$ cat src/rtl/issp_engine.sv
// issp_engine: parametrised Cypress M8C ISSP serial engine (POR, power-off, vector shift, exec).
// Optional macro ISSP_TIMEOUT_EN bounds the SDATA-low waits and reports aborts on error.
module issp_engine #(
    parameter int VEC_WIDTH   = 22,
    parameter int HALF_CYC    = 6,
    parameter int POR_WAIT    = 36000,
    parameter int EXEC_CLOCKS = 40,
    parameter int ZERO_CLOCKS = 40,
    parameter int TIMEOUT_CYC = 2400000
) (
    input  logic                 osc,
    input  logic                 rst,
    input  logic [2:0]           cmd,
    input  logic                 cmd_valid,
    input  logic [VEC_WIDTH-1:0] vector,
    input  logic [VEC_WIDTH-1:0] input_mask,
    output logic [VEC_WIDTH-1:0] rx_vector,
    output logic                 busy,
    output logic                 done,
    output logic                 error,
    output logic [3:0]           state_dbg,
    input  logic                 sdata_in,
    output logic                 sdata_out,
    output logic                 sdata_oe,
    output logic                 sclk_out,
    output logic                 sclk_oe,
    output logic                 vdd_en
);

    localparam int DLY_MAX0 = (POR_WAIT > HALF_CYC) ? POR_WAIT : HALF_CYC;
    localparam int DLY_MAX  = (TIMEOUT_CYC > DLY_MAX0) ? TIMEOUT_CYC : DLY_MAX0;
    localparam int DLY_W    = $clog2(DLY_MAX + 1);
    localparam int BIT_W    = (VEC_WIDTH > 1) ? $clog2(VEC_WIDTH) : 1;
    localparam int PLS_MAX  = (EXEC_CLOCKS > ZERO_CLOCKS) ? EXEC_CLOCKS : ZERO_CLOCKS;
    localparam int PLS_W    = $clog2(PLS_MAX + 1);

    localparam logic [DLY_W-1:0] DLY_ZERO  = {DLY_W{1'b0}};
    localparam logic [DLY_W-1:0] DLY_ONE   = DLY_W'(1);
    localparam logic [DLY_W-1:0] HALF_LAST = DLY_W'(HALF_CYC - 1);
    localparam logic [DLY_W-1:0] POR_LAST  = DLY_W'(POR_WAIT - 1);
    localparam logic [PLS_W-1:0] PLS_ZERO  = {PLS_W{1'b0}};
    localparam logic [PLS_W-1:0] PLS_ONE   = PLS_W'(1);
    localparam logic [PLS_W-1:0] EXEC_LAST = PLS_W'(EXEC_CLOCKS - 1);
    localparam logic [PLS_W-1:0] ZERO_LAST = PLS_W'(ZERO_CLOCKS - 1);
    localparam logic [BIT_W-1:0] BIT_ZERO  = {BIT_W{1'b0}};
    localparam logic [BIT_W-1:0] BIT_ONE   = BIT_W'(1);
    localparam logic [BIT_W-1:0] BIT_TOP   = BIT_W'(VEC_WIDTH - 1);

    localparam logic [2:0] CMD_POR     = 3'd1;
    localparam logic [2:0] CMD_PWROFF  = 3'd2;
    localparam logic [2:0] CMD_SENDVEC = 3'd3;
    localparam logic [2:0] CMD_EXEC    = 3'd4;

    typedef enum logic [3:0] {
        ST_IDLE         = 4'd0,
        ST_POR_WAIT     = 4'd1,
        ST_WAIT_LO      = 4'd2,
        ST_SHIFT_LO     = 4'd3,
        ST_SHIFT_HI     = 4'd4,
        ST_SHIFT_END    = 4'd5,
        ST_EXEC_PRE_LO  = 4'd6,
        ST_EXEC_PRE_HI  = 4'd7,
        ST_EXEC_POLL_LO = 4'd8,
        ST_EXEC_POLL_HI = 4'd9,
        ST_EXEC_ZERO_LO = 4'd10,
        ST_EXEC_ZERO_HI = 4'd11,
        ST_FINISH       = 4'd12
    } state_t;

    state_t               state_r, state_s;
    logic [DLY_W-1:0]     dly_r, dly_s;
    logic [BIT_W-1:0]     bit_r, bit_s;
    logic [PLS_W-1:0]     pls_r, pls_s;
    logic [VEC_WIDTH-1:0] vec_r, vec_s, mask_r, mask_s, rx_r, rx_s;
    logic busy_r, busy_s, done_r, done_s, error_r, error_s;
    logic sdo_r, sdo_s, sdoe_r, sdoe_s, sclk_r, sclk_s, sclkoe_r, sclkoe_s, vdd_r, vdd_s;
    logic fin_s, lo_s, half_s, tmo_hit_s;

`ifdef ISSP_TIMEOUT_EN
    localparam int TMO_W = $clog2(TIMEOUT_CYC + 1);
    localparam logic [TMO_W-1:0] TMO_LAST = TMO_W'(TIMEOUT_CYC - 1);
    logic [TMO_W-1:0] tmo_r;

    // Cycles spent in the current SDATA-low wait; zero on entry to any wait state.
    always_ff @(posedge osc) begin
        if (rst) begin
            tmo_r <= {TMO_W{1'b0}};
        end else if ((state_r == ST_WAIT_LO) || (state_r == ST_EXEC_POLL_LO) ||
                     (state_r == ST_EXEC_POLL_HI)) begin
            tmo_r <= tmo_r + TMO_W'(1);
        end else begin
            tmo_r <= {TMO_W{1'b0}};
        end
    end

    assign tmo_hit_s = (tmo_r == TMO_LAST);
`else
    assign tmo_hit_s = 1'b0;
`endif

    // Next-state and next-output logic; every output is registered from these values.
    always_comb begin
        state_s  = state_r;
        dly_s    = dly_r + DLY_ONE;
        bit_s    = bit_r;
        pls_s    = pls_r;
        vec_s    = vec_r;
        mask_s   = mask_r;
        rx_s     = rx_r;
        busy_s   = busy_r;
        done_s   = 1'b0;
        error_s  = error_r;
        sdo_s    = sdo_r;
        sdoe_s   = sdoe_r;
        sclk_s   = sclk_r;
        sclkoe_s = sclkoe_r;
        vdd_s    = vdd_r;
        fin_s    = 1'b0;
        lo_s     = 1'b0;
        half_s   = (dly_r == HALF_LAST);
        case (state_r)
            ST_IDLE, ST_FINISH: begin
                state_s = ST_IDLE;
                busy_s  = 1'b0;
                dly_s   = DLY_ZERO;
                if (cmd_valid && !busy_r) begin
                    case (cmd)
                        CMD_POR: begin
                            state_s  = ST_POR_WAIT;
                            busy_s   = 1'b1;
                            error_s  = 1'b0;
                            vdd_s    = 1'b1;
                            sclkoe_s = 1'b0;
                            sclk_s   = 1'b0;
                            sdoe_s   = 1'b0;
                            vec_s    = vector;
                            mask_s   = {VEC_WIDTH{1'b0}};
                        end
                        CMD_PWROFF: begin
                            error_s  = 1'b0;
                            vdd_s    = 1'b0;
                            sclkoe_s = 1'b0;
                            fin_s    = 1'b1;
                        end
                        CMD_SENDVEC: begin
                            busy_s   = 1'b1;
                            error_s  = 1'b0;
                            vec_s    = vector;
                            mask_s   = input_mask;
                            sclkoe_s = 1'b1;
                            bit_s    = BIT_TOP;
                            lo_s     = 1'b1;
                        end
                        CMD_EXEC: begin
                            state_s  = ST_EXEC_PRE_LO;
                            busy_s   = 1'b1;
                            error_s  = 1'b0;
                            sclkoe_s = 1'b1;
                            sclk_s   = 1'b0;
                            sdoe_s   = 1'b0;
                            pls_s    = PLS_ZERO;
                        end
                        default: state_s = ST_IDLE;
                    endcase
                end else begin
                    state_s = ST_IDLE;
                end
            end
            ST_POR_WAIT: begin
                if (dly_r == POR_LAST) begin
                    state_s  = ST_WAIT_LO;
                    sclkoe_s = 1'b1;
                    sclk_s   = 1'b0;
                end else begin
                    state_s = ST_POR_WAIT;
                end
            end
            ST_WAIT_LO: begin
                if (!sdata_in) begin
                    bit_s = BIT_TOP;
                    lo_s  = 1'b1;
                end else if (tmo_hit_s) begin
                    error_s = 1'b1;
                    fin_s   = 1'b1;
                end else begin
                    state_s = ST_WAIT_LO;
                end
            end
            ST_SHIFT_LO: begin
                if (half_s) begin
                    state_s = ST_SHIFT_HI;
                    dly_s   = DLY_ZERO;
                    sclk_s  = 1'b1;
                end else begin
                    state_s = ST_SHIFT_LO;
                end
            end
            ST_SHIFT_HI: begin
                if (half_s) begin
                    if (mask_r[bit_r]) begin
                        rx_s[bit_r] = sdata_in;
                    end else begin
                        rx_s = rx_r;
                    end
                    if (bit_r == BIT_ZERO) begin
                        state_s = ST_SHIFT_END;
                        dly_s   = DLY_ZERO;
                        sclk_s  = 1'b0;
                    end else begin
                        bit_s = bit_r - BIT_ONE;
                        lo_s  = 1'b1;
                    end
                end else begin
                    state_s = ST_SHIFT_HI;
                end
            end
            ST_SHIFT_END: begin
                if (half_s) begin
                    fin_s = 1'b1;
                end else begin
                    state_s = ST_SHIFT_END;
                end
            end
            ST_EXEC_PRE_LO, ST_EXEC_ZERO_LO: begin
                if (half_s) begin
                    state_s = (state_r == ST_EXEC_PRE_LO) ? ST_EXEC_PRE_HI : ST_EXEC_ZERO_HI;
                    dly_s   = DLY_ZERO;
                    sclk_s  = 1'b1;
                end else begin
                    state_s = state_r;
                end
            end
            ST_EXEC_PRE_HI: begin
                if (half_s) begin
                    dly_s  = DLY_ZERO;
                    sclk_s = 1'b0;
                    if (pls_r == EXEC_LAST) begin
                        state_s = ST_EXEC_POLL_LO;
                        pls_s   = PLS_ZERO;
                    end else begin
                        state_s = ST_EXEC_PRE_LO;
                        pls_s   = pls_r + PLS_ONE;
                    end
                end else begin
                    state_s = ST_EXEC_PRE_HI;
                end
            end
            ST_EXEC_POLL_LO: begin
                if (tmo_hit_s) begin
                    error_s = 1'b1;
                    fin_s   = 1'b1;
                end else if (half_s) begin
                    state_s = ST_EXEC_POLL_HI;
                    dly_s   = DLY_ZERO;
                    sclk_s  = 1'b1;
                end else begin
                    state_s = ST_EXEC_POLL_LO;
                end
            end
            ST_EXEC_POLL_HI: begin
                if (tmo_hit_s) begin
                    error_s = 1'b1;
                    fin_s   = 1'b1;
                end else if (half_s) begin
                    dly_s  = DLY_ZERO;
                    sclk_s = 1'b0;
                    // Target pulled SDATA low: hold it low ourselves for the trailing pulses.
                    if (!sdata_in) begin
                        state_s = ST_EXEC_ZERO_LO;
                        sdoe_s  = 1'b1;
                        sdo_s   = 1'b0;
                        pls_s   = PLS_ZERO;
                    end else begin
                        state_s = ST_EXEC_POLL_LO;
                    end
                end else begin
                    state_s = ST_EXEC_POLL_HI;
                end
            end
            ST_EXEC_ZERO_HI: begin
                if (half_s) begin
                    dly_s  = DLY_ZERO;
                    sclk_s = 1'b0;
                    if (pls_r == ZERO_LAST) begin
                        fin_s = 1'b1;
                    end else begin
                        state_s = ST_EXEC_ZERO_LO;
                        pls_s   = pls_r + PLS_ONE;
                    end
                end else begin
                    state_s = ST_EXEC_ZERO_HI;
                end
            end
            default: state_s = ST_IDLE;
        endcase
        if (fin_s) begin
            state_s = ST_FINISH;
            busy_s  = 1'b0;
            done_s  = 1'b1;
            sdoe_s  = 1'b0;
            sdo_s   = 1'b0;
            sclk_s  = 1'b0;
        end else if (lo_s) begin
            state_s = ST_SHIFT_LO;
            dly_s   = DLY_ZERO;
            sclk_s  = 1'b0;
            sdoe_s  = ~mask_s[bit_s];
            sdo_s   = vec_s[bit_s];
        end else begin
            done_s = 1'b0;
        end
    end

    // State and output registers.
    always_ff @(posedge osc) begin
        if (rst) begin
            state_r  <= ST_IDLE;
            dly_r    <= DLY_ZERO;
            bit_r    <= BIT_ZERO;
            pls_r    <= PLS_ZERO;
            vec_r    <= {VEC_WIDTH{1'b0}};
            mask_r   <= {VEC_WIDTH{1'b0}};
            rx_r     <= {VEC_WIDTH{1'b0}};
            busy_r   <= 1'b0;
            done_r   <= 1'b0;
            error_r  <= 1'b0;
            sdo_r    <= 1'b0;
            sdoe_r   <= 1'b0;
            sclk_r   <= 1'b0;
            sclkoe_r <= 1'b0;
            vdd_r    <= 1'b0;
        end else begin
            state_r  <= state_s;
            dly_r    <= dly_s;
            bit_r    <= bit_s;
            pls_r    <= pls_s;
            vec_r    <= vec_s;
            mask_r   <= mask_s;
            rx_r     <= rx_s;
            busy_r   <= busy_s;
            done_r   <= done_s;
            error_r  <= error_s;
            sdo_r    <= sdo_s;
            sdoe_r   <= sdoe_s;
            sclk_r   <= sclk_s;
            sclkoe_r <= sclkoe_s;
            vdd_r    <= vdd_s;
        end
    end

    assign rx_vector = rx_r;
    assign busy      = busy_r;
    assign done      = done_r;
    assign error     = error_r;
    assign state_dbg = state_r;
    assign sdata_out = sdo_r;
    assign sdata_oe  = sdoe_r;
    assign sclk_out  = sclk_r;
    assign sclk_oe   = sclkoe_r;
    assign vdd_en    = vdd_r;

endmodule
$ cat config.mk
export PLATFORM = ihp-sg13g2
export DESIGN_NAME = issp_engine
export DESIGN_NICKNAME = d
export VERILOG_FILES = /design/src/rtl/issp_engine.sv
export SDC_FILE = /design/constraint.sdc
export NUM_CORES = 1
export LEC_CHECK = 0
export ABC_AREA = 1
export BUFFER_PORTS_ARGS = -buffer_cell sg13g2_buf_4
export CAP_MARGIN = 30
export CORE_MARGIN = 18
export CORE_UTILIZATION = 55
export CTS_CLUSTER_DIAMETER = 40
export DETAILED_ROUTE_END_ITERATION = 12
export PLACE_DENSITY = 0.81
export REMOVE_ABC_BUFFERS = 1
export SLEW_MARGIN = 10
export SYNTH_ARGS = -nofsm -noshare
export SYNTH_HDL_FRONTEND = slang
export SYNTH_SLANG_ARGS = --single-unit
$ cat constraint.sdc
create_clock -name osc -period 2.3 [get_ports osc]
set_clock_uncertainty 0.05 [all_clocks]
set_input_delay 0.345 -clock osc [delete_from_list [all_inputs] [get_ports osc]]
set_output_delay 0.345 -clock osc [all_outputs]
set_load 0.02 [all_outputs]
* Yosys cells after proc, flatten, opt, wreduce, memory -nomap -nowiden *
Index checks and enable logic that the tools add are counted.

cells by class
  $add $sub $neg = 3
  magnitude comparators = 3
  equal/unequal tests = 48
  muxes and demuxes = 92
  bitwise logic cells = 1
  reductions and logical operators = 33

operators by type and width
  operator                                                                       number
  22-bit two-way mux                                                             10
  22-bit one-hot mux with 3 select lines                                         1
  4-bit two-way mux                                                              14
  6-bit two-way mux                                                              8
  22-bit one-hot mux with 2 select lines                                         1
  4-bit one-hot mux with 11 select lines                                         1
  1-bit two-way mux                                                              34
  5-bit two-way mux                                                              5
  3-bit inequality test (second input constant)                                  8
  6-bit one-hot mux with 4 select lines                                          1
  22-bit by 1-bit adder with 22-bit output (second input constant)               1
  22-bit bitwise mux                                                             1
  22-bit by 16-bit == test with 1-bit output (second input constant)             1
  22-bit by 3-bit == test with 1-bit output (second input constant)              1
  4-bit == test (second input constant)                                          5
  2-bit inequality test (second input constant)                                  10
  4-bit inequality test (second input constant)                                  5
  4-bit by 3-bit == test with 1-bit output (second input constant)               4
  8-bit AND reduction                                                            2
  1-bit binary-select mux with 5-bit select                                      3
  5-bit one-hot mux with 3 select lines                                          1
  5-bit AND reduction                                                            3
  2-bit OR reduction                                                             7
  5-bit by 6-bit less-than comparator with 1-bit output (second input constant)  2
  other kinds (32)                                                               51

word-level totals
  register bits = 110
  bits of input ports = 51
  output and inout port bits = 34
  logic and storage cells = 195

* Depth between registers and ports, before layout *
Gate-level depths: netlist (run 1).

  word-level depth = 8
  mapped depth = 21
  gate-level depth less buffers = 19

* Worst setup path before layout (run 1) *
OpenSTA, ideal clock, no wires.

  kind = register -> register
  start point = register dly_r[0]
  end point = register dly_r[20]
  setup time = 126 ps
  arrival time = 1646 ps
  data required time = 2124 ps
  slack = 478 ps
  cell stages (with the launch flop) = 17
  path buffers = 0
  clock period less this slack = 1822 ps
  cell sequence = dfrbpq_1 > nand2_2 > inv_4 > nand2_2 > nor3_2 > nand3_1 > nor2_2 > inv_2 > nor3_2 > nand2_2 > nor2_2 > and2_2 > nand2_2 > nor4_2 > nand2_2 > nor3_2 > a21oi_1

between the ends
  word-level cells in the longest chain between the ends = 6
  elaborated cells between the ends (all ways) = 13
  those cells by class = add/sub (1); eq/ne (1); mux (11)

RTL lines
  element                                   line  RTL
  from (decl)                               71    logic [DLY_W-1:0] dly_r, dly_s;
  from (signal assigned)                    334   dly_r <= dly_s;
  22-bit by 1-bit adder with 22-bit output  104   dly_s = dly_r + DLY_ONE;
  22-bit two-way mux                        205   if (bit_r == BIT_ZERO) begin
  22-bit two-way mux                        199   if (half_s) begin
  22-bit one-hot mux with 3 select lines    121   case (state_r)
  22-bit two-way mux                        303   end else if (lo_s) begin
  22-bit two-way mux (*)                    296   if (fin_s) begin

Every way passes the cells marked *; elsewhere a longest branch is shown, timed or not.
A chain may end at the register's enable or synchronous reset.

* Worst setup path in the final report (run 1) *
  start point = register dly_r[13]
  end point = register sdo_r (netlist: sdata_out)

between the ends
  word-level cells in the longest chain between the ends = 6
  elaborated cells between the ends (all ways) = 16
  those cells by class = eq/ne (2); mux (10); reduce/logical (4)

RTL lines
  element                                        line  RTL
  22-bit by 3-bit == test with 1-bit output (*)  120   half_s = (dly_r == HALF_LAST);
  5-bit two-way mux                              199
  5-bit one-hot mux with 3 select lines          121
  1-bit binary-select mux with 5-bit select      308   sdo_s = vec_s[bit_s];
  1-bit two-way mux (implied by the code)        308
  1-bit two-way mux                              303
  to (signal assigned)                           343   sdo_r <= sdo_s;
  to (decl)                                      76    logic sdo_r, sdo_s, sdoe_r, sdoe_s, sclk_r, sclk_s, sclkoe_r, sclkoe_s, vdd_r, vdd_s;

Every way passes the cells marked *; elsewhere a longest branch is shown, timed or not. The select of a mux whose other input is x is not followed.

==> results by group, run 1 <==
Floorplanning
  • Die area: 0.03169 sq mm
  • Num ports: 85
  • Die W: 178.0 um
  • Row count: 37
  • N_taps: 0
  • Die height: 178.0 um
  • Core area: just under 0.02 sq mm
  • Starting Density: 56.01%

Routing
  • Via density: roughly 5.7
  • Metal3 WL: between 10,000 and 15,000 um
  • WL per Instance: 22.07 um
  • Drt first pass iters: 4
  • Vias: just under 6,000
  • Initial DRC count: about 350
  • DRC violations left: 0
  • DRT Wirelength: between 20,000 and 25,000 um
  • Antenna-violating nets left: 0
  • Metal2 layer wirelength in the final routing: 11,860 um
  • WL Metal4: 897 um

STA
  • Min Tclk post-route: just over 2000 ps
  • Fmax: 481.9 MHz
  • Max-fanout violation count: 1
  • WHS: 174.0 ps
  • Worst Slack Setup Final: 224.7 ps
  • RSZ-0062 raised after global routing: false
  • Crit share post-route: 90.23%
  • Final Max Slew Viols: 0
  • Setup TNS: 0 ps
  • Slew of the pin with the lowest slew margin: 379.1 ps
  • Hold Violations, Final: 0
  • Final Setup Violations: 0
  • Headroom to the max-slew limit: 84.88%

Worst setup path
  • Crit Path Class: flip-flop to flip-flop
  • Worst EP arrival: 2180 ps
  • Worst-case reg-to-reg path depth: 17
  • RR Startpoint: dly_r[13]
  • Reg2reg end: sdata_out
  • Critical Path RT: 2410 ps
  • Worst Setup EP: sdata_out
  • Max Fanout on Critical Path: 8
  • Critical Path Source Type: flip-flop
  • Worst Setup SP: dly_r[13]
  • Reg2reg setup slack: 220 ps
  • Worst setup EP type: flip-flop

Clock network
  • CTS Buffer Depth: 2
  • Total clock sinks: 110
  • Clock slew at reported path FFs: 30 ps
  • Hold buffers post-CTS: 0
  • Skew-Pair Late Insertion Delay: 300 ps
  • CTS Buf Count: 17
  • CTS Root Cell: buf_8
  • Htree depth: 4
  • CTS tree: done

Final layout
  • Fill cells: 979
  • Area delta synth->final: 27.04%
  • Non-Filler Instances: 1,033
  • Nets: about 1,100
  • Most frequent cells in the layout: nor2_1 (144), dfrbpq_1 (110), tiehi (110), nand2_1 (99), buf_4 (87)
  • Most common cell after layout, fill and taps aside: nor2_1
  • Share of cells above drive strength 1: ~14%
  • ANT cells: 0

Power
  • Clock share of power: between 30% and 40%
  • Switch share: 20.73%
  • Seq pwr share: between 50% and 60%
  • Peak VDD IR: 5878 uV
  • P_sw: 1.064 mW
  • Part of the power in combinational logic: roughly 15%
  • P per Cell Area: 364.2 mW/mm^2
  • Pleak: 436.2 nW
  • Internal: 4.068 mW

Synthesis
  • Netlist Area Pre-Place: between 0.01 and 0.015 sq mm
  • #FFs+latches synth: 110
  • Syn_area_per_cell: around 14 sq um
  • Distinct cells, synth: 31
  • Complex-gate fraction of the synthesized area: 12.16%
  • XOR/XNOR Fraction of Synth Area: 0.3926%
  • Main combinational cell family by area after synthesis: simple AND/OR/NAND/NOR gates
  • Area share of and/or/nand/nor cells after synthesis: roughly a third
  • Cells after Synth: about 800
  • Synth Warn #: 1
  • Mux share of post-synthesis cell area: 0%
  • Sequential cell area fraction in the yosys report: 48.58%

Placed design
  • Detail Placement HPWL: 18,230 um
  • # placed instances: a little over 1,000
  • Routability Congestion: approximately 0.51
  • Number of port buffers: 83
  • Worst Setup Slack post-DPL: 116.8 ps

GRT
  • Number of global-route vias before repair: 5,836
  • Total gr overflow: 0
  • Largest net degree at the start of global routing: 17
  • GRT Total Usage: 9.811%
  • Initial antenna violation count: 0
  • First-pass GRT wire length: 35,910 um

Status
  • Status: finished, violations left
  • Failing checks: max-fanout violations

Worst hold path
  • Worst Hold Class: input port to flip-flop

Flow run
  • Max cap viols: 0
## flip-flops by register name (all words and copies together), names as in the netlist
signal and flops:
bit_r 5, busy 1, dly_r 22, done 1, mask_r 22, pls_r 6, rx_vector 22, sclk_oe 1
sclk_out 1, sdata_oe 1, sdata_out 1, state_dbg 4, vdd_en 1, vec_r 22
## how the worst min path moves through the flow
stage | startpoint | to | cells past startpoint
floorplan | pls_r[2] | pls_r[2] | 2
global placement | pls_r[2] | pls_r[2] | 2
detailed placement | pls_r[2] | pls_r[2] | 2
CTS | rst | mask_r[0] | 2
global route | rst | mask_r[0] | 2
finish | rst | mask_r[0] | 2
## logic make-up after synthesis
logic type | count (synthesis)
AO/OA/AOI/OAI | 139
XOR/XNOR | 3
buffers and inverters | 111
flip-flops | 110
other | 2
AND/OR/NAND/NOR | 432
## repair_timing
item,CTS,global route
setup endpoints to repair,0,2
setup buffers,0,4
gates resized for setup,0,7
## final cells by class
cell class,count,area (sq um),share of cell area (%)
multi-input combinational,574,5002,35.50
tie,111,805.6,5.717
timing repair buffer,140,1693,12.01
sequential,110,5389,38.24
clock inverter,2,10.89,0.07725
clock buffer,17,749.3,5.317
inverter,79,442.7,3.142
## layer usage
metal | up-vias | part of all wire [%] | global-route usage (%)
Metal2 | 2609 | 52 | 24.68
Metal4 | 3 | 3.9 | 0
Metal3 | 170 | 44 | 15.56
Metal1 | 3091 | - | -
Metal5 | - | 0.083 | 0
## power by group through the flow
stage          logic, mW  clock network, mW  registers, mW
2_1_floorplan      0.453                  0           2.79
3_3_place_gp       0.744                  0           2.79
3_5_place_dp       0.750                  0           2.79
4_1_cts            0.756               1.60           2.77
5_1_grt            0.867               1.67           2.77
6_report           0.779               1.59           2.77
## per-stage QoR
stage | cell area, sq um | utilization, % | power [mW]
2_1_floorplan | 11610 | - | 3.246
3_3_place_gp | 13280 | 67.05 | 3.531
3_5_place_dp | 13280 | 67.05 | 3.541
4_1_cts | 14040 | 70.88 | 5.124
5_1_grt | 14090 | 71.16 | 5.307
6_report | 14090 | 71.16 | 5.132
## worst max-delay path, cell delays in order, from the launching register on
cell      delay, ps
dfrbpq_1        200
nor2_1          110
nand2_1         130
nor2_1          110
nand2_1         140
nor2b_2         110
nand2_1         130
nand2_1          50
nand2_1          80
nand2b_2        190
buf_4           130
nand2_1          50
nand3_1         100
a21oi_1         100
o21ai_1          70
nand2_1          50
nand2_1          50
a21oi_1          80
## Yosys cell counts (all sizes together)
master | number | share of area (%)
nand2b | 31 | 2.5
nor2b | 15 | 1.2
nor2 | 152 | 10
xnor2 | 3 | 0.39
inv | 79 | 4.0
buf | 32 | 2.4
tiehi | 1 | 0.065
a21oi | 51 | 4.3
and2 | 2 | 0.18
nand4 | 6 | 0.59
nand3 | 53 | 4.3
nand2 | 108 | 7.3
a21o | 2 | 0.23
a221oi | 3 | 0.39
a22oi | 30 | 2.9
nor4 | 15 | 1.6
dfrbpq | 110 | 49
nor3 | 47 | 4.1
nand3b | 3 | 0.34
tielo | 1 | 0.065
o21ai | 53 | 4.3
No activity file was read; power rests on OpenSTA's default activity.
==> run 2: changes to the inputs <==
BUFFER_PORTS_ARGS = default   (was -buffer_cell sg13g2_buf_4)
CTS_BUF_LIST = sg13g2_buf_16   (was default)
DONT_BUFFER_PORTS = 1   (was default)
PLACE_DENSITY = 0.76   (was 0.81)
==> run 2 against run 1 <==
Against the previous run: the flow still finishes with violations (max-fanout violations); cell area is 9.5% lower; worst hold slack worse by 30 ps; core utilization is 6.8 points lower; sequential share of layout area is 4.0 points higher; final cell count is 9.3% lower; critical path depth is 1 higher; worst setup slack worse by 51 ps; critical endpoint is now sdata_oe; register-to-register slack worse by 50 ps; first-iteration DRC count is 17% higher; routed wire length is 2.6% lower; die area stayed put; sequential power hardly changed.
==> results by group, run 2 (synthesis gave the netlist of run 1 again) <==
STA
  • Slew of the pin with the lowest slew margin: 363.7 ps (-15.35 ps)
  • Fmax: 470.2 MHz (-2.4%)
  • Hold Violations, Final: 0 (unchanged)
  • Min Tclk post-route: 2127 ps (+51.38 ps)
  • Final Setup Violations: 0 (unchanged)
  • Headroom to the max-slew limit: 85.49% (+0.61 points)
  • WHS: 143.8 ps (-30.12 ps)
  • Max-fanout violation count: 1 (unchanged)
  • Final Max Slew Viols: 0 (unchanged)
  • Crit share post-route: 92.46% (+2.2 points)
  • Setup TNS: 0 ps (unchanged)
  • RSZ-0062 raised after global routing: true

Floorplanning
  • Die height: 178.0 um (unchanged)
  • Starting Density: 56.01% (unchanged)
  • N_taps: 0 (unchanged)
  • Core area: 0.01980 sq mm (unchanged)
  • Die W: 178.0 um (unchanged)
  • Num ports: 85 (unchanged)
  • Row count: 37 (unchanged)
  • Die area: 0.03169 sq mm (unchanged)

Routing
  • DRT Wirelength: 22,200 um (-2.6%)
  • Antenna-violating nets left: 0 (unchanged)
  • WL per Instance: 23.69 um (+7.4%)
  • Initial DRC count: 406 (+17%)
  • Drt first pass iters: 5 (+1)
  • Vias: 5,664 (-3.6%)
  • Via density: 6.045 (+6.3%)
  • Metal3 WL: 9639 um (-3.8%)
  • DRC violations left: 0 (unchanged)
  • WL Metal4: 1226 um (+37%)
  • Metal2 layer wirelength in the final routing: 11,280 um (-4.9%)

Status
  • Status: finished, violations left
  • Failing checks: max-fanout violations

Placed design
  • Detail Placement HPWL: 17,620 um (-3.3%)
  • Number of port buffers: 0 (-100%)
  • Routability Congestion: 0.4924 (-4.2%)
  • # placed instances: 915 (-9.4%)

GRT
  • Total gr overflow: 0 (unchanged)
  • First-pass GRT wire length: 34,820 um (-3.0%)
  • Initial antenna violation count: 0 (unchanged)
  • Largest net degree at the start of global routing: 65 (+48)
  • Number of global-route vias before repair: 5,571 (-4.5%)
  • GRT Total Usage: 9.513% (-0.30 points)

Final layout
  • Most common cell after layout, fill and taps aside: nor2_1
  • Final core utilization: 64.38% (-6.8 points)
  • Most frequent cells in the layout: nor2_1 (145), dfrbpq_1 (110), tiehi (110), nand2_1 (101), inv_1 (77)
  • Non-Filler Instances: 937 (-9.3%)
  • Nets: 988 (-8.9%)
  • Share of cells above drive strength 1: 5.443% (-8.6 points)
  • ANT cells: 0 (unchanged)
  • Area delta synth->final: 14.93%

Worst setup path
  • Critical Path Source Type: flip-flop
  • Critical Path RT: 2340 ps (-70 ps)
  • Worst setup EP type: flip-flop
  • Crit-path cells: nor2_1 > nor2_2 > nand2_2 > nor2_2 > nand2_1 > buf_4 > buf_4 > buf_2 > buf_1 > a22oi_1 > nand2_1 > nand3_1 > nand3_1 > nand3_1 > nand2_1 > nand2_1 > nand2_1 > a21oi_1
  • Crit Path Class: flip-flop to flip-flop
  • Slowest stage delay, CP: 230 ps (+30 ps)
  • Slowest-stage cell, CP: dfrbpq_1
  • Max Fanout on Critical Path: 8 (unchanged)
  • Cell mode on critical path: nand2_1
  • Worst EP arrival: 2160 ps (-20 ps)

Power
  • Peak VDD IR: 11,730 uV (+100%)
  • Pleak: 494.0 nW (+13%)
  • P per Cell Area: 394.4 mW/mm^2 (+8.3%)

Clock network
  • CTS Buf Count: 17 (unchanged)
  • Htree depth: 4 (unchanged)
  • CTS Buffer Depth: 2 (unchanged)
  • CTS tree: done
  • CTS Root Cell: buf_16
  • Total clock sinks: 110 (unchanged)
  • Skew-Pair Late Insertion Delay: 210 ps (-90 ps)
  • Clock slew at reported path FFs: 20 ps (about the same)

Worst hold path
  • Worst Hold Class: input port to flip-flop

Flow run
  • Max cap viols: 0 (unchanged)
==> run 2: cell count changes in the layout (fill, tap and decap cells not counted), sizes merged <==
cell	change
buf	-96
==> run 2: critical path: cells and delay by family, from the launching register on <==
family                 cells  cell delay [ps]
AND/OR/NAND/NOR           12             1010
flip-flops                 1              230
buffers and inverters      4              450
AO/OA/AOI/OAI              2              240
==> run 2: per-layer routing <==
metal	GRT usage (%)	share of wire [%]	vias up
Metal3	14.98	43	206
Metal5	0	0.27	-
Metal1	-	-	2902
Metal4	0.4295	5.5	8
Metal2	23.64	51	2548
==> run 2: repair_timing <==
action                     4_1_cts  5_1_grt
hold buffers                     0        0
resized for setup                0        3
setup endpoints to repair        0        2
setup buffers                    0        3
hold endpoints to repair         0        0
==> run 2: path summary, 6_finish.rpt <==
check	cells past startpoint	to	slack, ps	from
worst max-delay path	18	sdata_oe	170	state_dbg[2]
worst min-delay path	1	mask_r[13]	140	rst
worst max register to register	18	sdata_oe	170	state_dbg[2]
worst min register to register	2	pls_r[2]	240	pls_r[2]
==> run 2: report_power, final <==
group | internal, mW | total [mW] | switching [mW]
logic | 0.216 | 0.659 | 0.442
clock network | 1.07 | 1.60 | 0.526
registers | 2.73 | 2.78 | 0.0484
total | 4.01 | 5.03 | 1.02
==> run 2: layout make-up <==
cell class              count  area [sq um]
tie cells                 111         805.6
clock inverters             2         10.89
repair buffers             44         350.2
fillers                  1051          7054
multi-input cells         574          4982
clock buffers              17         771.1
flip-flops and latches    110          5389
inverters                  79         440.9
==> run 2: stage by stage <==
step / area (sq um) / power, mW / worst slack, ps
CTS: 12720 / 5.036 / 114.4
global placement: 11940 / 3.414 / 241.3
floorplan: 11610 / 3.246 / -252.5
finish: 12750 / 5.029 / 173.3
detailed placement: 11940 / 3.433 / 159.5
global route: 12750 / 5.206 / -33.06
